[config.mk]
export PLATFORM = ihp-sg13g2
export DESIGN_NAME = button_debouncer
export DESIGN_NICKNAME = d
export VERILOG_FILES = /design/src/rtl/button_debouncer.sv
export SDC_FILE = /design/constraint.sdc
export NUM_CORES = 1
export LEC_CHECK = 0
export ABC_AREA = 1
export BUFFER_PORTS_ARGS = -buffer_cell sg13g2_buf_4
export CORE_ASPECT_RATIO = 0.8
export CORE_MARGIN = 24
export CORE_UTILIZATION = 40
export DETAILED_ROUTE_END_ITERATION = 8
export PLACE_DENSITY = 0.67
export SLEW_MARGIN = 20
export SYNTH_ARGS = -nofsm -noshare
export SYNTH_HDL_FRONTEND = slang
export SYNTH_SLANG_ARGS = --single-unit
[constraint.sdc]
create_clock -name clk_i -period 1.9 [get_ports clk_i]
set_clock_uncertainty 0.2 [all_clocks]
set_input_delay 0.38 -clock clk_i [delete_from_list [all_inputs] [get_ports clk_i]]
set_output_delay 0.38 -clock clk_i [all_outputs]
set_load 0.02 [all_outputs]
[src/rtl/button_debouncer.sv]
// Pushbutton conditioner: synchronizes a raw pin, debounces it with a four-state FSM,
// and emits a clean level, press/release/long-press pulses and a press-toggled level.
module button_debouncer #(
    parameter int CNT_WIDTH   = 16,
    parameter int DB_CYCLES   = 50000,
    parameter int HOLD_WIDTH  = 24,
    parameter int LONG_CYCLES = 10000000,
    parameter int SYNC_STAGES = 2,
    parameter int ACTIVE_LOW  = 1
) (
    input  logic clk_i,
    input  logic arstn_i,
    input  logic btn_i,
    output logic level_o,
    output logic press_o,
    output logic release_o,
    output logic long_o,
    output logic toggle_o
);

    typedef enum logic [1:0] {IDLE, PRESS_WAIT, PRESSED, RELEASE_WAIT} state_t;

    localparam logic                  IDLE_PIN  = (ACTIVE_LOW != 0);
    localparam logic [CNT_WIDTH-1:0]  CNT_ONE   = CNT_WIDTH'(1);
    localparam logic [CNT_WIDTH-1:0]  CNT_LAST  = CNT_WIDTH'(DB_CYCLES - 1);
    localparam logic [HOLD_WIDTH-1:0] HOLD_ONE  = HOLD_WIDTH'(1);
    localparam logic [HOLD_WIDTH-1:0] HOLD_LAST = HOLD_WIDTH'(LONG_CYCLES - 1);
    localparam logic [HOLD_WIDTH-1:0] HOLD_PRE  = HOLD_WIDTH'(LONG_CYCLES - 2);

    logic [SYNC_STAGES-1:0] sync;
    logic                   sp;
    state_t                 state;
    logic [CNT_WIDTH-1:0]   cnt;
    logic [HOLD_WIDTH-1:0]  hold;
    logic                   fired;

    // Chain resets to the released pin level so reset never looks like a press.
    always_ff @(posedge clk_i or negedge arstn_i) begin
        if (!arstn_i) sync <= {SYNC_STAGES{IDLE_PIN}};
        else          sync <= {sync[SYNC_STAGES-2:0], btn_i};
    end

    assign sp = sync[SYNC_STAGES-1] ^ IDLE_PIN;

    always_ff @(posedge clk_i or negedge arstn_i) begin
        if (!arstn_i) begin
            state     <= IDLE;
            cnt       <= '0;
            hold      <= '0;
            fired     <= 1'b0;
            level_o   <= 1'b0;
            press_o   <= 1'b0;
            release_o <= 1'b0;
            long_o    <= 1'b0;
            toggle_o  <= 1'b0;
        end else begin
            press_o   <= 1'b0;
            release_o <= 1'b0;
            long_o    <= 1'b0;

            // Hold time keeps counting through release bounces; long fires when it lands on the last value.
            if ((state == PRESSED || state == RELEASE_WAIT) && hold != HOLD_LAST) begin
                hold <= hold + HOLD_ONE;
                if (hold == HOLD_PRE && !fired) begin
                    long_o <= 1'b1;
                    fired  <= 1'b1;
                end
            end

            case (state)
                IDLE: begin
                    if (sp) begin
                        state <= PRESS_WAIT;
                        cnt   <= CNT_ONE;
                    end else begin
                        cnt <= '0;
                    end
                end
                PRESS_WAIT: begin
                    if (!sp) begin
                        state <= IDLE;
                        cnt   <= '0;
                    end else if (cnt == CNT_LAST) begin
                        state    <= PRESSED;
                        level_o  <= 1'b1;
                        press_o  <= 1'b1;
                        toggle_o <= ~toggle_o;
                        cnt      <= '0;
                        hold     <= '0;
                        fired    <= 1'b0;
                    end else begin
                        cnt <= cnt + CNT_ONE;
                    end
                end
                PRESSED: begin
                    if (!sp) begin
                        state <= RELEASE_WAIT;
                        cnt   <= CNT_ONE;
                    end
                end
                RELEASE_WAIT: begin
                    if (sp) begin
                        state <= PRESSED;
                        cnt   <= '0;
                    end else if (cnt == CNT_LAST) begin
                        state     <= IDLE;
                        level_o   <= 1'b0;
                        release_o <= 1'b1;
                        cnt       <= '0;
                    end else begin
                        cnt <= cnt + CNT_ONE;
                    end
                end
                default: state <= IDLE;
            endcase
        end
    end

endmodule

==> summary.md, run 1 <==
| Metric | Value |
|---|---|
| Mapped cell area | 4405 um^2 |
| Std-Cell Rows | 24 |
| DR DRC count | 0 |
| Static leakage | 357.5 nW |
| Fin area | 5309 um^2 |
| RePlAce Congestion | 0.4549 |
| Wire per inst | 18.72 um |
| CORE AREA | 10,630 um^2 |
| Post-Layout Cell Count | 370 |
| CTS tree | done |
| Critical Path Fanout Max | 3 |
| Peak Freq | 0.5217 GHz |
| Synth area leaders | dfrbpq_1 56%, nor2_1 9.1%, nor3_1 6.2% |
| Input/output buffers | 7 |
| Arrival time worst endpoint | 1830 ps |
| Die Wd | 165.3 um |
| Max-slew violation count | 0 |
| Sequential share of the synthesized area | 0.5560 |
| Worst-Skew Late Latency | 230 ps |
| Placed Cells | 328 |
| Final Hold Fails | 0 |
| Critical Path End Type | flip-flop |
| Placed inst area | 4721 um^2 |
| Synthesized instance count | 292 |
| Cts bufs inserted | 9 |
| Main synth FF type | dfrbpq_1 |
| Final Hold Slack | 64.35 ps |
| Clock slew at reported path FFs | 50 ps |
| Ratio of final minimum period to clock period | 1.009 |
| Failing checks | negative setup slack |
| Tot GR Track Use | 0.04157 |
| Synth warnings | 1 |
| Final Setup Violations | 3 |
| Max-fanout violation count | 0 |
| Worst Max-Slew Pin Slew | 247.8 ps |
| Max VDD drop | 2.946 mV |
| Post-DRT Antenna Nets | 0 |
| Final nets | 369 |
| Largest net degree at the start of global routing | 9 |
| Starting Density | 0.4146 |
| Power Dens Cells | 352.7 nW/um^2 |
| Routed Wire Length | 6927 um |
| Setup WS post-layout | -16.67 ps |
| Post-synth top cells | 55 x nor2_1, 50 x dfrbpq_1, 48 x inv_1 |
| Bufs and invs on worst path | 3 |
| Unrepaired setup endpoints after global routing | yes |
| Most frequent cell after synthesis | nor2_1 |
| Clk root buf | buf_4 |
| Initial DRC count | 105 |
| Pre-CTS WS | -23.01 ps |
| Top-area cell type share of the netlist area | 0.5560 |
| Clock Tree Buf Depth | 2 |
| Area growth syn-to-layout | 20.51% |
| First-pass GRT wire length | 11,160 um |
| Post-synth cell types | 23 |
| Status | finished with violations |
| Gr ovfl total | 0 |
| CP max-delay cell | dfrbpq_2 |
| Total Negative Setup Slacks | -27.69 ps |
| Max Cap Violations | 0 |
| Initial antenna violation count | 0 |
| Drt pass-1 iters | 4 |
| Final core occ | 0.4997 |
| Num tapcells | 0 |
| Vias | 2,009 |
| Flops & latches, synth | 50 |
| Critical Path, Cell by Cell | inv_4 > nand2_2 > nor2_2 > nand2_2 > nor2_2 > nand2_2 > nand4_1 > buf_1 > nor3_2 > nand4_1 > nor3_2 > nand4_1 > nor3_2 > buf_2 > nor2_2 > nor2_1 |
| Req. time, crit path | 1820 ps |
| H-Tree Depth | 3 |
| Mapped Avg Cell Area | 15.09 um^2 |
| CP max stage delay | 210 ps |
| Total chip power | 1.873 mW |
| Die area | 23,450 um^2 |
| Leading area contributor after synthesis | dfrbpq_1 |
| Min Tclk post-route | 1917 ps |
| Syn nets | 295 |
| Vias per cell | 5.430 |
| Clk sinks | 50 |
| HP Class | primary input to flip-flop |
| Max-Slew Margin vs Limit | 0.9012 |
| Die height | 141.9 um |
| I/O pin count | 8 |
| Share of cells above drive strength 1 | 0.3000 |
| Startpoint Class | flip-flop |
| Top delay family on crit path | simple AND/OR/NAND/NOR gates |
| Diodes inserted | 0 |
| Detail Placement HPWL | 4826 um |
| Number of global-route vias before repair | 2,067 |
| Worst Setup Path Type | flip-flop to flip-flop |
state kept, by name, summed over array words and instances (netlist names), 2 cells and up:
signal	flops
sync	2
hold	24
state	2
cnt	16
where the power goes:
part / switching [mW] / internal [mW]
sequential: 0.00196 / 1.42
clock: 0.233 / 0.184
combinational: 0.0219 / 0.00950
metal layers:
layer	global-route usage	vias up	routed length, um
Metal5	0	-	2
Metal4	0.001946	2	162
Metal3	0.07400	38	3289
Metal1	-	1112	-
Metal2	0.09225	857	3474
logic make-up (layout without fill, tap and decap cells):
group / Yosys count / in the layout / synth area share
xor gates and xnor gates: 1 / 1 / 0.003295
buffers and inverters: 61 / 139 / 0.08402
and+or+nand+nor: 159 / 159 / 0.3110
DFF: 50 / 50 / 0.5560
AOI/OAI and AO/OA: 21 / 21 / 0.04572
final cells by class:
type,count,area [um^2]
Inverter,59,368.3
Clock buffer,9,130.6
Clock inverter,6,32.66
Sequential cell,50,2482
Fill cell,618,5316
Timing Repair Buffer,65,562.5
Multi-Input combinational cell,181,1733
timing repair:
item,in CTS,in global routing
hold endpoints to repair,1,0
resized for setup,6,56
pin swaps,1,18
setup buffers,13,18
setup endpoints to repair,4,25
hold buffers,1,0
placed cells by master (no fill, tap or decap), drive strengths merged:
cell type	instances
nor2b	8
o21ai	11
and2	1
dlygate4sd3	1
a21oi	8
nand3	9
nand4	4
buf	73
nor2	60
inv	65
a221oi	2
nand2	38
dfrbpq	50
nand2b	3
xor2	1
nor4	3
nor3	33
path summary, 6_finish.rpt:
check,from,to,slack (ps),cells after the start
min in group asynchronous,arstn_i,hold[2],140,1
max in group asynchronous,arstn_i,state[0],900,3
min reg2reg,toggle_o,toggle_o,90,1
max reg2reg,hold[21],hold[22],-20,16
min,btn_i,sync[0],60,2
max,hold[21],hold[22],-20,16
(Power assumes the default switching activity.)
==> inputs of run 2 (changes only) <==
CTS_CLUSTER_DIAMETER = 40   (was unset)
TNS_END_PERCENT = 5   (was unset)
==> summary.md, run 2 (synthesis gave the netlist of run 1 again) <==
| Metric | Value |
|---|---|
| Detail Placement HPWL | 4826 um |
| Std-Cell Rows | 24 |
| Power Dens Cells | 367.4 nW/um^2 |
| Max VDD drop | 3.335 mV |
| Drt pass-1 iters | 4 |
| Final Hold Fails | 0 |
| Clock slew at reported path FFs | 50 ps |
| Status | finished with violations |
| Initial DRC count | 86 |
| Failing checks | negative setup slack |
| Fin area | 5088 um^2 |
| Startpoint Class | flip-flop |
| Unrepaired setup endpoints after global routing | yes |
| Number of global-route vias before repair | 2,009 |
| Worst-Skew Late Latency | 230 ps |
| Area growth syn-to-layout | 15.49% |
| Most flop-heavy register | hold |
| Critical Path Fanout Max | 3 |
| Max Cap Violations | 0 |
| Critical Path, Cell by Cell | nand2_1 > nor2_2 > nand2_2 > nor2_2 > nand2_2 > nand4_1 > nor3_2 > nand4_1 > nor3_2 > nand4_1 > nor3_2 > nand2_2 > nand2b_2 > nor2b_2 |
| Most frequent cells in the layout | 52 x inv_1, 48 x nor2_1, 36 x buf_1 |
| Metal2 Resource Use GR | 0.08739 |
| H-Tree Depth | 3 |
| Worst Setup Path Type | flip-flop to flip-flop |
| Setup WS post-layout | -21.56 ps |
| Starting Density | 0.4146 |
| Max-slew violation count | 0 |
| Critical Path End Type | flip-flop |
| CORE AREA | 10,630 um^2 |
| I/O pin count | 8 |
| Gr ovfl total | 0 |
| Share of cells above drive strength 1 | 0.2514 |
| Req. time, crit path | 1820 ps |
| CP max-delay cell | dfrbpq_1 |
| Metal4 GRT Util | 0.0007785 |
| Max-Slew Margin vs Limit | 0.9023 |
| Arrival time worst endpoint | 1840 ps |
| Final nets | 353 |
| Initial antenna violation count | 0 |
| Input/output buffers | 7 |
| GRT Metal3 Usage | 0.07309 |
| DR DRC count | 0 |
| Fill cell count | 633 |
| Worst Max-Slew Pin Slew | 245.1 ps |
| Diodes inserted | 0 |
| Post-DRT Antenna Nets | 0 |
| Tot GR Track Use | 0.03999 |
| Routed Wire Length | 6435 um |
| Ratio of final minimum period to clock period | 1.011 |
| Die height | 141.9 um |
| Min Tclk post-route | 1922 ps |
| Total chip power | 1.869 mW |
| Cts bufs inserted | 9 |
| Clk root buf | buf_4 |
| Wire per inst | 18.18 um |
| Static leakage | 367.4 nW |
| Placed inst area | 4721 um^2 |
| Num tapcells | 0 |
| Largest net degree at the start of global routing | 9 |
| RePlAce Congestion | 0.4549 |
| Clk sinks | 50 |
| GRT busiest layer | Metal2 |
| Max-fanout violation count | 0 |
| Peak Freq | 0.5204 GHz |
| Vias per cell | 5.435 |
| Die Wd | 165.3 um |
| First-pass GRT wire length | 10,730 um |
| Largest regs | hold (24), cnt (16) |
| Pre-CTS WS | -23.01 ps |
| Die area | 23,450 um^2 |
| Commonest non-fill, non-tap cell in the layout | inv_1 |
| Final Setup Violations | 3 |
| Vias | 1,924 |
| HP Class | primary input to flip-flop |
| CP max stage delay | 200 ps |
| CTS tree | done |
| Max FFs per register | 24 |
| Clock Tree Buf Depth | 2 |
[run 2: cell count changes in the layout (fill, tap and decap cells not counted), moves of 2 or more]
cell      before  now
buf_1         51   36
dfrbpq_2      18   16
nor3_2        12    7
dfrbpq_1      32   34
nor2_2        18   12
inv_2         14    9
nor2_1        42   48
nor3_1        21   26
inv_1         47   52
[run 2: worst max-delay path: cells and delay by family (launching register included)]
family | cells | cell delay, ps
DFF | 1 | 200
and+or+nand+nor | 14 | 1420
[run 2: layout make-up]
type	count	area [um^2]	share of cell area
timing repair buffer	49	424.6	0.08345
sequential	50	2478	0.4872
clock inverter	6	32.66	0.006419
clock buffer	9	130.6	0.02568
inverter	59	359.3	0.07061
multi-input combinational	181	1662	0.3267
[run 2: timing repair]
item,in CTS,in global routing
setup endpoints to repair,4,25
setup buffers,1,9
endpoints found under the hold margin,1,0
pin swaps,1,10
gates cloned,0,0
hold buffers,1,0
resized for setup,2,36
[run 2: worst paths after layout]
| check | from | end | slack [ps] | cells after the start |
|---|---|---|---|---|
| max in group asynchronous | arstn_i | state[0] | 900 | 3 |
| setup reg to reg | hold[4] | hold[23] | -20 | 14 |
| setup / recovery | hold[4] | hold[23] | -20 | 14 |
| min in group asynchronous | arstn_i | hold[2] | 140 | 1 |
| hold / removal | btn_i | sync[0] | 60 | 2 |
| hold reg to reg | toggle_o | toggle_o | 90 | 1 |
[run 2: per-layer routing]
| layer | vias up | wire length [um] |
|---|---|---|
| Metal5 | - | 7 |
| Metal4 | 2 | 123 |
| Metal3 | 28 | 3200 |
| Metal2 | 813 | 3105 |
| Metal1 | 1081 | - |
[run 2: through the flow]
step	hold WS [ps]	TNS [ps]	utilization	std cells
finish	64.46	-39.05	0.4788	354
global route	42.93	-1287	0.4788	354
CTS	51.32	-7.863	0.4623	345
detailed placement	-15.51	-36.63	0.4443	328
global placement	-14.07	0	0.4443	328
floorplan	-16.42	0	-	292
[run 2: where the power goes]
group	internal, mW	switching, mW	total, mW
Sequential	1.42	0.00207	1.42
Clock	0.184	0.230	0.414
Combinational	0.00920	0.0216	0.0308
Total	1.62	0.254	1.87
==> inputs of run 3 (changes only) <==
GPL_TIMING_DRIVEN = 0   (was unset)
==> summary.md, run 3 (synthesis gave the netlist of run 1 again) <==
| Metric | Value |
|---|---|
| Status | finished with violations |
| Failing checks | negative setup slack |
| Req. time, crit path | 1820 ps |
| CTS tree | done |
| Ratio of final minimum period to clock period | 1.006 |
| Cts bufs inserted | 9 |
| Final Setup Violations | 2 |
| Worst Setup Path Type | flip-flop to flip-flop |
| Detail Placement HPWL | 5014 um |
| Die area | 23,450 um^2 |
| Most flop-heavy register | hold |
| Worst-Skew Late Latency | 240 ps |
| I/O pin count | 8 |
| Worst Max-Slew Pin Slew | 254.4 ps |
| Commonest non-fill, non-tap cell in the layout | buf_1 |
| Initial antenna violation count | 0 |
| Diodes inserted | 0 |
| DRT Metal2 WL | 4231 um |
| Peak Freq | 0.5229 GHz |
| Min Tclk post-route | 1912 ps |
| Max-fanout violation count | 0 |
| Setup WS post-layout | -12.27 ps |
| Startpoint Class | flip-flop |
| Placed inst area | 4601 um^2 |
| Number of global-route vias before repair | 2,284 |
| Largest regs | hold (24), cnt (16) |
| Critical Path Fanout Max | 4 |
| WP depth | 13 |
| Metal4 Wirelength | 498 um |
| Std-Cell Rows | 24 |
| Vias | 2,233 |
| Max-Slew Margin vs Limit | 0.8985 |
| Wire per inst | 20.15 um |
| Bufs and invs on worst path | 2 |
| Max Cap Violations | 0 |
| Final nets | 405 |
| Hold path cells | 2 |
| RePlAce Congestion | 0.4591 |
| Fin area | 5610 um^2 |
| Static leakage | 342.9 nW |
| Total Negative Setup Slacks | -15.76 ps |
| Vias per cell | 5.500 |
| Critical Path, Cell by Cell | nand2_2 > nor2_2 > nand4_1 > buf_1 > nor3_2 > nand4_1 > nor3_2 > nand4_1 > buf_2 > nor3_2 > nand2_2 > nand2b_2 > nor2b_2 |
| Clock Tree Buf Depth | 2 |
| Share of cells above drive strength 1 | 0.2783 |
| Clk sinks | 50 |
| Routed Wire Length | 8179 um |
| Largest net degree at the start of global routing | 9 |
| Die height | 141.9 um |
| H-Tree Depth | 3 |
| Area growth syn-to-layout | 27.35% |
| Tot GR Track Use | 0.05009 |
| Post-Layout Cell Count | 406 |
| Max VDD drop | 4.104 mV |
| Max FFs per register | 24 |
| Unrepaired setup endpoints after global routing | yes |
| Num tapcells | 0 |
| Power Dens Cells | 333.6 nW/um^2 |
| Max-slew violation count | 0 |
| R2r worst-path depth | 13 |
| Clock slew at reported path FFs | 50 ps |
| Top delay family on crit path | simple AND/OR/NAND/NOR gates |
| Critical Path End Type | flip-flop |
| Drt pass-1 iters | 4 |
| Arrival time worst endpoint | 1830 ps |
| Initial DRC count | 163 |
| Most frequent cells in the layout | 81 x buf_1, 47 x inv_1, 46 x nor2_1 |
| Top sig layer | Metal4 |
| Placed Cells | 312 |
| Post-DRT Antenna Nets | 0 |
| Gr ovfl total | 0 |
| Clk root buf | buf_4 |
| Input/output buffers | 7 |
| First-pass GRT wire length | 13,150 um |
| Starting Density | 0.4146 |
| WL Metal3 | 3448 um |
| CP max stage delay | 200 ps |
| Die Wd | 165.3 um |
| Final Hold Fails | 0 |
| HP Class | primary input to flip-flop |
| DR DRC count | 0 |
| CP max-delay cell | dfrbpq_2 |
| CORE AREA | 10,630 um^2 |
| Fill cell count | 591 |
-- run 3: cell count changes in the layout (fill, tap and decap cells not counted), sizes merged --
cell  change
buf      +52
-- run 3: final timing paths --
check	slack, ps	end	startpoint
min in group asynchronous	310	hold[4]	arstn_i
worst max-delay path	-10	hold[23]	hold[1]
worst max register to register	-10	hold[23]	hold[1]
worst min-delay path	70	sync[0]	btn_i
worst min register to register	80	toggle_o	toggle_o
max in group asynchronous	870	hold[11]	arstn_i
-- run 3: cell type report --
| type | count | area, um^2 | share of cell area |
|---|---|---|---|
| Clock inverter | 6 | 32.66 | 0.005821 |
| Clock buffer | 9 | 130.6 | 0.02329 |
| Buffer | 2 | 14.52 | 0.002587 |
| Inverter | 59 | 375.6 | 0.06695 |
| Multi-Input combinational cell | 181 | 1687 | 0.3008 |
| Timing Repair Buffer | 99 | 878.2 | 0.1565 |
| Sequential cell | 50 | 2491 | 0.4440 |
-- run 3: power by group --
part	internal, mW	switching (mW)	total, mW
Combinational	0.00877	0.0215	0.0303
Sequential	1.42	0.00253	1.43
Clock	0.184	0.232	0.416
Total	1.62	0.256	1.87
-- run 3: worst register-to-register path: stages (launching register included) --
cell      delay [ps]
dfrbpq_2         200
nand2_2           60
nor2_2           110
nand4_1          160
buf_1            110
nor3_2            80
nand4_1          150
nor3_2           120
nand4_1          120
buf_2            120
nor3_2           150
nand2_2           90
nand2b_2          30
nor2b_2           90
-- run 3: stage by stage --
step	util	total power [mW]	worst slack, ps	hold slack, ps
global placement	0.4242	1.467	-215.8	-13.85
CTS	0.5051	1.877	-61.48	56.28
floorplan	-	1.450	73.35	-16.42
global route	0.5280	1.927	-176.8	36.88
finish	0.5280	1.872	-12.27	65.30
detailed placement	0.4331	1.472	-267.8	-14.09
-- run 3: per-layer routing --
| metal | vias up | track usage |
|---|---|---|
| Metal2 | 980 | 0.1181 |
| Metal5 | - | 0 |
| Metal1 | 1182 | - |
| Metal4 | 0 | 0.005644 |
| Metal3 | 71 | 0.08114 |
-- run 3: repair_timing --
item                                    CTS  global route
hold endpoints to repair                  1             0
gates cloned                              0             0
resized for setup                        28            43
setup buffers                            70            16
pin swaps                                13            21
hold buffers                              1             0
endpoints found under the setup margin   21            26
